**src/rtl/imem_loader_if.sv**
```systemverilog
// Byte-stream input and instruction-memory write port of the boot loader.
// master: stream producer / memory side, slave: the loader itself.
interface imem_loader_if;
    logic [7:0]  in_data;
    logic        in_valid;
    logic        in_ready;
    logic        imem_we;
    logic [31:0] imem_waddr;
    logic [31:0] imem_wdata;

    modport master (
        output in_data, in_valid,
        input  in_ready,
        input  imem_we, imem_waddr, imem_wdata
    );

    modport slave (
        input  in_data, in_valid,
        output in_ready,
        output imem_we, imem_waddr, imem_wdata
    );
endinterface

```
**src/rtl/imem_loader.sv**
```systemverilog
// Boot-time instruction memory loader. Consumes a length-prefixed big-endian
// byte stream, assembles 32-bit words, writes them one per cycle into the
// instruction memory and keeps the CPU in reset until the image is complete.
module imem_loader #(
    parameter int unsigned DEPTH     = 128,
    parameter logic [31:0] BASE_ADDR = 32'h0000_0000
) (
    input  logic          clk,
    input  logic          rst_n,
    imem_loader_if.slave  bus,
    input  logic          reload,
    output logic          cpu_rst_n,
    output logic          done,
    output logic          error,
    output logic [15:0]   words_written
);

    typedef enum logic [2:0] {
        HDR_HI,
        HDR_LO,
        DATA,
        WRITE,
        DONE,
        ERR
    } state_t;

    state_t      state;
    logic [7:0]  cnt_hi;
    logic [15:0] remaining;
    logic [1:0]  byte_idx;

    logic        xfer;
    logic [15:0] hdr_n;

    assign xfer  = bus.in_valid && bus.in_ready;
    // full word count as soon as the low header byte is on the bus
    assign hdr_n = {cnt_hi, bus.in_data};

    // Loader FSM; every output is a register updated alongside the state so
    // cpu_rst_n and imem_we never glitch.
    always_ff @(posedge clk or negedge rst_n) begin
        if (!rst_n) begin
            state          <= HDR_HI;
            cnt_hi         <= 8'h00;
            remaining      <= 16'h0000;
            byte_idx       <= 2'd0;
            bus.in_ready   <= 1'b0;
            bus.imem_we    <= 1'b0;
            bus.imem_waddr <= BASE_ADDR;
            bus.imem_wdata <= 32'h0000_0000;
            cpu_rst_n      <= 1'b0;
            done           <= 1'b0;
            error          <= 1'b0;
            words_written  <= 16'h0000;
        end else begin
            case (state)
                HDR_HI: begin
                    // in_ready comes up one cycle after reset release
                    bus.in_ready <= 1'b1;
                    if (xfer) begin
                        cnt_hi <= bus.in_data;
                        state  <= HDR_LO;
                    end
                end
                HDR_LO: begin
                    if (xfer) begin
                        if (hdr_n == 16'h0000) begin
                            state        <= DONE;
                            bus.in_ready <= 1'b0;
                            done         <= 1'b1;
                            cpu_rst_n    <= 1'b1;
                        end else if (hdr_n > 16'(DEPTH)) begin
                            state        <= ERR;
                            bus.in_ready <= 1'b0;
                            error        <= 1'b1;
                        end else begin
                            remaining <= hdr_n;
                            byte_idx  <= 2'd0;
                            state     <= DATA;
                        end
                    end
                end
                DATA: begin
                    if (xfer) begin
                        bus.imem_wdata <= {bus.imem_wdata[23:0], bus.in_data};
                        byte_idx       <= byte_idx + 2'd1;
                        if (byte_idx == 2'd3) begin
                            state        <= WRITE;
                            bus.in_ready <= 1'b0;
                            bus.imem_we  <= 1'b1;
                        end
                    end
                end
                WRITE: begin
                    bus.imem_we    <= 1'b0;
                    bus.imem_waddr <= bus.imem_waddr + 32'd4;
                    remaining      <= remaining - 16'd1;
                    words_written  <= words_written + 16'd1;
                    byte_idx       <= 2'd0;
                    if (remaining == 16'd1) begin
                        // last word is in memory now; release the core
                        state     <= DONE;
                        done      <= 1'b1;
                        cpu_rst_n <= 1'b1;
                    end else begin
                        state        <= DATA;
                        bus.in_ready <= 1'b1;
                    end
                end
                DONE, ERR: begin
                    if (reload) begin
                        state          <= HDR_HI;
                        bus.in_ready   <= 1'b1;
                        bus.imem_waddr <= BASE_ADDR;
                        cpu_rst_n      <= 1'b0;
                        done           <= 1'b0;
                        error          <= 1'b0;
                        words_written  <= 16'h0000;
                    end
                end
                default: begin
                    state        <= HDR_HI;
                    bus.in_ready <= 1'b0;
                    bus.imem_we  <= 1'b0;
                end
            endcase
        end
    end

endmodule

```
**src/flat_wrapper.sv**
```systemverilog
// flat-port wrapper written by rule: the top's interface ports become plain ports
module imem_loader_flat 
#(
    parameter int unsigned DEPTH     = 128,
    parameter logic [31:0] BASE_ADDR = 32'h0000_0000
)
  (clk, rst_n, reload, cpu_rst_n, done, error, words_written, bus_in_data, bus_in_valid, bus_in_ready, bus_imem_we, bus_imem_waddr, bus_imem_wdata);
  imem_loader_if bus_i ();
  input  logic clk;
  input  logic rst_n;
  input  logic reload;
  output logic cpu_rst_n;
  output logic done;
  output logic error;
  output logic [15:0] words_written;
  input wire logic [$bits(bus_i.in_data)-1:0] bus_in_data;
  input wire logic [$bits(bus_i.in_valid)-1:0] bus_in_valid;
  output wire logic [$bits(bus_i.in_ready)-1:0] bus_in_ready;
  output wire logic [$bits(bus_i.imem_we)-1:0] bus_imem_we;
  output wire logic [$bits(bus_i.imem_waddr)-1:0] bus_imem_waddr;
  output wire logic [$bits(bus_i.imem_wdata)-1:0] bus_imem_wdata;
  assign bus_i.in_data = bus_in_data;
  assign bus_i.in_valid = bus_in_valid;
  assign bus_in_ready = bus_i.in_ready;
  assign bus_imem_we = bus_i.imem_we;
  assign bus_imem_waddr = bus_i.imem_waddr;
  assign bus_imem_wdata = bus_i.imem_wdata;
  imem_loader #(.DEPTH(DEPTH), .BASE_ADDR(BASE_ADDR)) u_core (.clk(clk), .rst_n(rst_n), .bus(bus_i), .reload(reload), .cpu_rst_n(cpu_rst_n), .done(done), .error(error), .words_written(words_written));
endmodule
```
**config.mk**
```make
export PLATFORM = asap7
export DESIGN_NAME = imem_loader_flat
export DESIGN_NICKNAME = d
export VERILOG_FILES = /design/src/rtl/imem_loader_if.sv /design/src/rtl/imem_loader.sv /design/src/flat_wrapper.sv
export SDC_FILE = /design/constraint.sdc
export NUM_CORES = 1
export LEC_CHECK = 0
export BUFFER_PORTS_ARGS = -buffer_cell BUFx2_ASAP7_75t_R
export CORE_ASPECT_RATIO = 0.5
export CORE_UTILIZATION = 52
export CORNER = TC
export CTS_CLUSTER_SIZE = 20
export DETAILED_ROUTE_END_ITERATION = 16
export GPL_ROUTABILITY_DRIVEN = 0
export HOLD_SLACK_MARGIN = 6.0
export PLACE_DENSITY = 0.76
export SKIP_CTS_REPAIR_TIMING = 1
export SYNTH_ARGS = -nofsm -noshare
export SYNTH_HDL_FRONTEND = slang
export SYNTH_SLANG_ARGS = --single-unit
```
**constraint.sdc**
```tcl
# times in ps, capacitances in fF
create_clock -name clk -period 290 [get_ports clk]
set_input_delay 29 -clock clk [delete_from_list [all_inputs] [get_ports clk]]
set_output_delay 29 -clock clk [all_outputs]
set_load 2 [all_outputs]
```
==> results of run 1 <==
==> area by class of cell <==
type / count / area [sq um] / area share
clock buffer: 9 / 0.9185 / 0.008530
tie: 113 / 4.943 / 0.04590
inverter: 97 / 4.272 / 0.03967
clock inverter: 7 / 1.166 / 0.01083
tap: 66 / 1.925 / 0.01787
timing repair buffer: 191 / 15.73 / 0.1461
sequential: 111 / 42.08 / 0.3907
multi-input combinational: 362 / 36.65 / 0.3404
==> stage by stage <==
stage | hold slack (ps) | util | power, mW | setup TNS [ps] | area (sq um)
finish | 7.074 | 0.6701 | 0.5729 | -266.2 | 107.7
floorplan | 7.837 | - | 0.3140 | -322.4 | 89.96
CTS | -33.03 | 0.6523 | 0.5709 | -259.6 | 104.8
global route | 6.842 | 0.6701 | 0.5902 | -371.2 | 107.7
detailed placement | 46.75 | 0.6394 | 0.3337 | -130.0 | 102.7
global placement | 46.31 | 0.6394 | 0.3333 | -72.63 | 102.7
==> where the power goes <==
part           switching, mW  leakage (nW)  internal [mW]
Clock                  0.172          2.07         0.0739
Sequential           0.00135          17.4          0.280
Combinational         0.0306          79.4         0.0149
Total                  0.204          98.9          0.369
==> how the worst max path moves through the flow <==
stage	startpoint	endpoint	depth (start not counted)	slack, ps
final	u_core.bus.imem_waddr[2]$_DFFE_PN0P_	u_core.bus.imem_waddr[28]$_DFFE_PN0P_	6	-23
after floorplan	u_core.words_written[1]$_DFFE_PN0P_	u_core.words_written[10]$_DFFE_PN0P_	6	-33
after global routing	u_core.bus.imem_waddr[2]$_DFFE_PN0P_	u_core.bus.imem_waddr[24]$_DFFE_PN0P_	7	-27
after CTS	u_core.bus.imem_waddr[2]$_DFFE_PN0P_	u_core.bus.imem_waddr[28]$_DFFE_PN0P_	6	-21
after detailed placement	u_core.bus.imem_waddr[2]$_DFFE_PN0P_	u_core.bus.imem_waddr[24]$_DFFE_PN0P_	7	-16
after global placement	u_core.words_written[4]$_DFFE_PN0P_	u_core.words_written[10]$_DFFE_PN0P_	6	-12
==> cell usage in the layout (no fill, tap or decap), types with 2 or more instances in the layout <==
cell type      n
AND2x2        29
AO32x1         4
OR2x2         10
BUFx3         72
TIEHIx1      111
AND4x1         8
AO21x1        69
BUFx4          9
AO22x1         2
OAI22x1        3
AOI21x1       10
AOI22x1        3
OA21x2        36
XNOR2x2       12
BUFx6f         8
AO21x2         3
INVx2          2
AND3x1        42
DFFASRHQNx1  111
OA211x2       13
XNOR2x1        3
OR4x1         16
OR3x1         22
TIELOx1        2
INVx6          2
OR5x1          5
NAND3x1        2
NAND2x1       21
NOR2x1        16
OAI21x1       18
NAND2x2        2
OR3x2          2
BUFx2        109
INVx1         95
OR4x2          3
==> sequential cells by signal, summed over array words and instances, names as in the netlist <==
| register | cells |
|---|---|
| u_core.done | 1 |
| u_core.state | 3 |
| u_core.bus.imem_waddr | 30 |
| u_core.cnt_hi | 8 |
| u_core.bus.in_ready | 1 |
| u_core.bus.imem_wdata | 32 |
| u_core.bus.imem_we | 1 |
| u_core.remaining | 16 |
| u_core.byte_idx | 2 |
| u_core.error | 1 |
| u_core.words_written | 16 |
==> Yosys cell counts <==
master       number  area share
AND2x2           30       0.031
AND3x1           42       0.043
AND4x1            8      0.0096
AND5x1            1      0.0014
AO211x2           1      0.0027
AO21x1           71       0.073
AO21x2            1      0.0012
AO221x1           1      0.0017
AO22x1            2      0.0031
AO31x2            1      0.0027
AO32x1            4      0.0055
AOI21x1          10       0.014
AOI22x1           3      0.0052
BUFx2            29       0.025
BUFx3             2      0.0021
DFFASRHQNx1     111        0.50
INVx1            97       0.050
NAND2x1          23       0.024
NAND3x1           2      0.0038
NOR2x1           16       0.016
NOR3x1            1      0.0019
OA211x2          13       0.018
OA21x2           36       0.043
OA22x2            1      0.0017
OAI21x1          18       0.025
OAI22x1           3      0.0052
OR2x2            10       0.010
OR3x1            24       0.025
OR4x1            17       0.020
OR4x2             2      0.0027
OR5x1             5      0.0069
TIEHIx1           1     0.00052
TIELOx1           1     0.00052
XNOR2x1           3      0.0062
XNOR2x2          12       0.023
==> layer usage <==
metal | share of wire | GRT usage | up-vias
M1 | - | - | 2467
M2 | 0.38 | 0.2260 | 3627
M3 | 0.50 | 0.1996 | 437
M4 | 0.11 | 0.02943 | 64
M5 | 0.021 | 0.01514 | 0
M6 | 0 | 0 | 0
M7 | 0 | 0 | -
==> worst max-delay path, cell delays in order (launching register included) <==
cell	delay, ps
DFFASRHQNx1	68
OR3x1	44
OR5x1	56
AO211x2	34
OR4x1	51
OAI21x1	16
OA211x2	28
==> logic make-up after synthesis <==
kind of cell | after synthesis | synth area share
xor+xnor | 15 | 0.02884
simple gates | 181 | 0.1961
other cells | 2 | 0.001030
flops | 111 | 0.4955
buf+inv | 128 | 0.07691
compound gates | 165 | 0.2017
==> flow_summary.json, run 1 <==
{
  "drcViolationCount": 0,
  "num_rows": 33,
  "vdd_drop_max_v": 0.002468,
  "overflow": 0,
  "hold_depth": 4,
  "synth.distinct_cells": 35,
  "crit_arrival_ps": 367,
  "drt-total-wl_um": 1744,
  "vias": 6595,
  "area_growth_pct": 26.80,
  "ys_warn_count": 1,
  "first_pass_iters": 4,
  "first_global_vias": 6072,
  "min_to": "u_core.bus.imem_wdata[0]$_DFFE_PN0P_",
  "violations": "setup timing",
  "clkLatencyLatePin_ps": 71,
  "htreeDepth": 3,
  "rr_worst_depth": 6,
  "rsz0062_at_grt": "true",
  "drv_slew": 0,
  "clk_path_buf_depth": 2,
  "nFillCells": 843,
  "finalSetupViolations": 22,
  "io_pins": 97,
  "hp-class": "in2reg",
  "fin_crit_sh": 1.081,
  "core_area_sq_um": 160.7,
  "placement.io_buffers": 94,
  "hold_start": "bus_in_data[0]",
  "hold_viol": 0,
  "cts.clk_slew.worst_paths_ps": 36,
  "wl_m2_um": 655,
  "drv_cap": 0,
  "layout_setup_ws_ps": -23.39,
  "clkSinkCount": 111,
  "via_per_inst": 6.899,
  "die_w_um": 20.07,
  "reg2reg_from": "u_core.bus.imem_waddr[2]$_DFFE_PN0P_",
  "wl_per_cell_um": 1.824,
  "path_class": "reg2reg",
  "fmax_mhz": 3191,
  "ff2ff_setup_slack_ps": -23,
  "cp-end-kind": "flip-flop",
  "slew_headroom": 0.5761,
  "root_buffer": "BUFx4",
  "nets": 897,
  "drt-initial-drc-count": 173,
  "start_util": 0.5285,
  "layout-drive-gt1-share": 0.3640,
  "route.m3.wl_um": 865,
  "numCtsBuffers": 9,
  "dp.cells": 911,
  "grt_start_max_net_pins": 45,
  "powerDensity_nw_per_um2": 5320,
  "drtAntennaViolNets": 0,
  "ys_seq_area_frac": 0.4955,
  "avgSynthCellArea_sq_um": 0.1411,
  "diodes": 0,
  "status": "finished with violations",
  "dp_hpwl_um": 1272,
  "grt_pass1_wl_um": 2854,
  "cp-start-kind": "flip-flop",
  "grt_use_total": 0.09651,
  "fin_crit_ps": 313.4,
  "synthCells": 602,
  "die_area_sq_um": 221.5,
  "skew_ps": 6.888,
  "required_ps": 344,
  "r2r-end": "u_core.bus.imem_waddr[28]$_DFFE_PN0P_",
  "place_ws_ps": -16.17,
  "instances_no_fill": 956,
  "p_leak_nw": 98.93,
  "worst_slew_pin_slew_ps": 135.6,
  "worstPathMaxFanout": 6,
  "cts_tree": "done",
  "synth-seq-cells": 111,
  "wl_m4_um": 187,
  "syn_area_sq_um": 84.93,
  "dieHeight_um": 11.04
}
No activity file was read; power rests on OpenSTA's default activity.
==> run 2, diff against run 1 <==
CORE_UTILIZATION = 44   (was 52)
PLACE_DENSITY = 0.66   (was 0.76)
==> flow_summary.json, run 2 (same netlist as run 1, synthesis figures left out) <==
{
  "rsz0062_at_grt": "true",
  "worst_slew_pin_slew_ps": 135.2,
  "hold_viol": 0,
  "nets": 896,
  "grt_use_total": 0.08302,
  "layout-drive-gt1-share": 0.3656,
  "overflow": 0,
  "diodes": 0,
  "worstPathMaxFanout": 6,
  "drt-total-wl_um": 1747,
  "start_util": 0.4457,
  "dp_hpwl_um": 1275,
  "vdd_drop_max_v": 0.002091,
  "p_leak_nw": 99.25,
  "num_rows": 36,
  "hp-class": "in2async",
  "postLayoutCoreUtil": 0.5655,
  "root_buffer": "BUFx4",
  "cts_tree": "done",
  "tns_ps": -244.6,
  "cp-start-kind": "flip-flop",
  "cp-end-kind": "flip-flop",
  "seqCellArea_sq_um": 42.08,
  "core_area_sq_um": 190.5,
  "nFillCells": 1030,
  "fin_crit_ps": 314.0,
  "finalSetupViolations": 20,
  "violations": "setup timing",
  "multiInputGateArea_sq_um": 36.52,
  "wl_per_cell_um": 1.818,
  "powerDensity_nw_per_um2": 5335,
  "area_growth_pct": 26.87,
  "skew_ps": 5.283,
  "htreeDepth": 3,
  "finalPower_mw": 0.5749,
  "placement.io_buffers": 94,
  "first_pass_iters": 2,
  "slew_headroom": 0.5776,
  "die_area_sq_um": 256.0,
  "dpl_cell_area_sq_um": 103.3,
  "drv_cap": 0,
  "drtAntennaViolNets": 0,
  "largest_reg_flops": 32,
  "drcViolationCount": 0,
  "grt_start_max_net_pins": 39,
  "vias": 6415,
  "path_class": "reg2reg",
  "reg.largest.list": "u_core.bus.imem_wdata (32), u_core.bus.imem_waddr (30)",
  "numCtsBuffers": 9,
  "grt_pass1_wl_um": 2773,
  "drt-initial-drc-count": 103,
  "fmax_mhz": 3185,
  "layout_setup_ws_ps": -23.95,
  "dieHeight_um": 11.82,
  "max_flop_register": "u_core.bus.imem_wdata",
  "required_ps": 343,
  "postLayoutCellArea_sq_um": 107.7,
  "io_pins": 97,
  "clk_path_buf_depth": 2,
  "clkLatencyLatePin_ps": 69,
  "setup.worst_path.start": "u_core.bus.imem_waddr[2]$_DFFE_PN0P_",
  "clkSinkCount": 111,
  "crit_arrival_ps": 367,
  "drv_slew": 0,
  "final_cell_mix": "111 x DFFASRHQNx1, 111 x TIEHIx1, 107 x BUFx2",
  "status": "finished with violations",
  "via_per_inst": 6.675,
  "reg2reg_from": "u_core.bus.imem_waddr[2]$_DFFE_PN0P_",
  "cts.clk_slew.worst_paths_ps": 32,
  "die_w_um": 21.65,
  "fin_crit_sh": 1.083,
  "first_global_vias": 5860
}
[run 2: critical path, cell delays in order (launching register included)]
cell,delay [ps]
DFFASRHQNx1,67
OR3x1,44
OR5x1,56
AO211x2,36
OR4x1,51
OAI21x1,16
OA211x2,28
[run 2: path summary, 6_finish.rpt]
kind	end	slack, ps	depth (start not counted)
worst min register to register	u_core.remaining[5]$_DFFE_PN0P_	55	1
worst max register to register	u_core.bus.imem_waddr[28]$_DFFE_PN0P_	-24	6
min in group clk	u_core.state[1]$_DFFE_PN0P_	10	4
worst max-delay path	u_core.bus.imem_waddr[28]$_DFFE_PN0P_	-24	6
max in group asynchronous	u_core.bus.imem_wdata[13]$_DFFE_PN0P_	220	4
worst min-delay path	u_core.byte_idx[1]$_DFFE_PN0P_	9	4
[run 2: report_power, final]
group,leakage (nW),internal [mW],switching [mW]
Clock,2.17,0.0923,0.155
Combinational,79.6,0.0151,0.0306
Sequential,17.4,0.281,0.00130
Total,99.2,0.388,0.187
[run 2: final cells by class]
type	count	share of cell area
clock buffer	11	0.01204
clock inverter	5	0.006225
inverter	97	0.03978
multi-input combinational	361	0.3390
sequential	111	0.3905
tap	72	0.01949
tie	113	0.04587
timing repair buffer	191	0.1471
[run 2: metal layers]
metal	track usage	vias up	routed length, um	part of all wire
M3	0.1559	329	815	0.47
M5	0.02016	0	52	0.030
M2	0.2041	3550	717	0.41
M7	0	-	0	0
M6	0	0	0	0
M1	-	2467	-	-
M4	0.02920	69	161	0.092
[run 2: stage by stage]
step                      setup slack [ps]  hold WS [ps]  std cells
after CTS                           -21.38        -38.10        936
after global routing                -30.66         6.549        961
final                               -23.95         8.884        961
after detailed placement            -15.41         42.53        920
after global placement              -12.75         41.68        920
after floorplan                     -33.05         7.837        713
==> run 3, diff against run 2 <==
==> constraint.sdc (replaced) <==
# times in ps, capacitances in fF
create_clock -name clk -period 290 [get_ports clk]
set_input_delay 14.5 -clock clk [delete_from_list [all_inputs] [get_ports clk]]
set_output_delay 14.5 -clock clk [all_outputs]
set_load 2 [all_outputs]
==> flow_summary.json, run 3 (same netlist as run 1, synthesis figures left out) <==
{
  "path_class": "reg2reg",
  "layout-drive-gt1-share": 0.3675,
  "numCtsBuffers": 9,
  "overflow": 0,
  "vias": 6489,
  "skew_ps": 6.090,
  "dp_hpwl_um": 1282,
  "cts.clk_slew.worst_paths_ps": 33,
  "mostFrequentLayoutCell": "BUFx2",
  "grt_use_total": 0.08384,
  "drt-total-wl_um": 1779,
  "crit_arrival_ps": 368,
  "violations": "setup timing",
  "start_util": 0.4457,
  "layout_setup_ws_ps": -25.05,
  "fin_crit_sh": 1.086,
  "die_area_sq_um": 256.0,
  "drtAntennaViolNets": 0,
  "fin_crit_ps": 315.1,
  "diodes": 0,
  "dieHeight_um": 11.82,
  "rsz0062_at_grt": "true",
  "cp-start-kind": "flip-flop",
  "grt_start_max_net_pins": 44,
  "drv_cap": 0,
  "p_leak_nw": 99.13,
  "clkSinkCount": 111,
  "placement.io_buffers": 94,
  "hold_viol": 0,
  "instances_no_fill": 970,
  "htreeDepth": 3,
  "powerDensity_nw_per_um2": 5310,
  "wl_per_cell_um": 1.834,
  "required_ps": 343,
  "vdd_drop_max_v": 0.002720,
  "reg.largest.list": "u_core.bus.imem_wdata (32), u_core.bus.imem_waddr (30)",
  "io_pins": 97,
  "largest_reg_flops": 32,
  "hold_ws_ps": 7.423,
  "fmax_mhz": 3174,
  "via_per_inst": 6.690,
  "finalSetupViolations": 24,
  "area_growth_pct": 27.31,
  "first_global_vias": 5902,
  "num_rows": 36,
  "root_buffer": "BUFx4",
  "drv_slew": 0,
  "cts_tree": "done",
  "first_pass_iters": 3,
  "clkLatencyLatePin_ps": 70,
  "worstPathMaxFanout": 6,
  "dp.cells": 913,
  "hp-class": "in2async",
  "clk_path_buf_depth": 2,
  "drt-initial-drc-count": 120,
  "core_area_sq_um": 190.5,
  "status": "finished with violations",
  "drcViolationCount": 0,
  "die_w_um": 21.65,
  "grt_pass1_wl_um": 2795,
  "cp-end-kind": "flip-flop",
  "max_flop_register": "u_core.bus.imem_wdata",
  "nets": 905,
  "final_cell_mix": "123 x BUFx2, 111 x DFFASRHQNx1, 111 x TIEHIx1",
  "slew_headroom": 0.5313,
  "worst_slew_pin_slew_ps": 150.0
}
[run 3: report_power, final]
group | internal [mW] | total, mW | switching (mW)
clock network | 0.0816 | 0.245 | 0.163
logic | 0.0163 | 0.0478 | 0.0313
registers | 0.281 | 0.282 | 0.00124
total | 0.378 | 0.574 | 0.196
[run 3: worst max-delay path, stage by stage (launching register included)]
cell and delay [ps]:
DFFASRHQNx1 66, OR3x1 42, OR5x1 56, AO211x2 36, OR4x1 52, OAI21x1 15, OA211x2 28
[run 3: final timing paths]
path	from	to	slack (ps)	cells after the start
min in group clk	bus_in_data[7]	u_core.remaining[7]$_DFFE_PN0P_	10	4
worst min register to register	u_core.remaining[5]$_DFFE_PN0P_	u_core.remaining[5]$_DFFE_PN0P_	57	1
worst min-delay path	rst_n	u_core.bus.imem_waddr[8]$_DFFE_PN0P_	7	5
worst max-delay path	u_core.bus.imem_waddr[4]$_DFFE_PN0P_	u_core.bus.imem_waddr[28]$_DFFE_PN0P_	-25	6
max in group asynchronous	rst_n	u_core.words_written[3]$_DFFE_PN0P_	218	5
worst max register to register	u_core.bus.imem_waddr[4]$_DFFE_PN0P_	u_core.bus.imem_waddr[28]$_DFFE_PN0P_	-25	6
[run 3: routing by layer]
metal  wire length [um]  up-vias  global-route usage
M1                    -     2484                   -
M3                  842      370              0.1615
M2                  707     3569              0.2014
M6                    0        0                   0
M5                   52        0             0.01785
M4                  176       66             0.03166
M7                    0        -                   0
[run 3: cell type report]
cell class                 instances  area [sq um]
multi-input combinational        361         36.36
sequential                       111         42.08
clock buffer                      10         1.094
timing repair buffer             200         16.43
tie                              113         4.943
inverter                          97         4.272
fill                            1010         82.41
clock inverter                     6        0.8456
tap                               72         2.100
[run 3: metrics by stage]
stage / worst slack [ps] / area [sq um] / setup TNS [ps] / utilization / power [mW]
after floorplan: -33.05 / 89.96 / -322.4 / - / 0.3140
after global placement: -11.83 / 102.7 / -91.91 / 0.5393 / 0.3323
after detailed placement: -17.19 / 102.7 / -138.8 / 0.5393 / 0.3325
after CTS: -22.10 / 104.7 / -265.3 / 0.5494 / 0.5697
after global routing: -30.84 / 108.1 / -431.8 / 0.5675 / 0.5942
final: -25.05 / 108.1 / -267.2 / 0.5675 / 0.5741
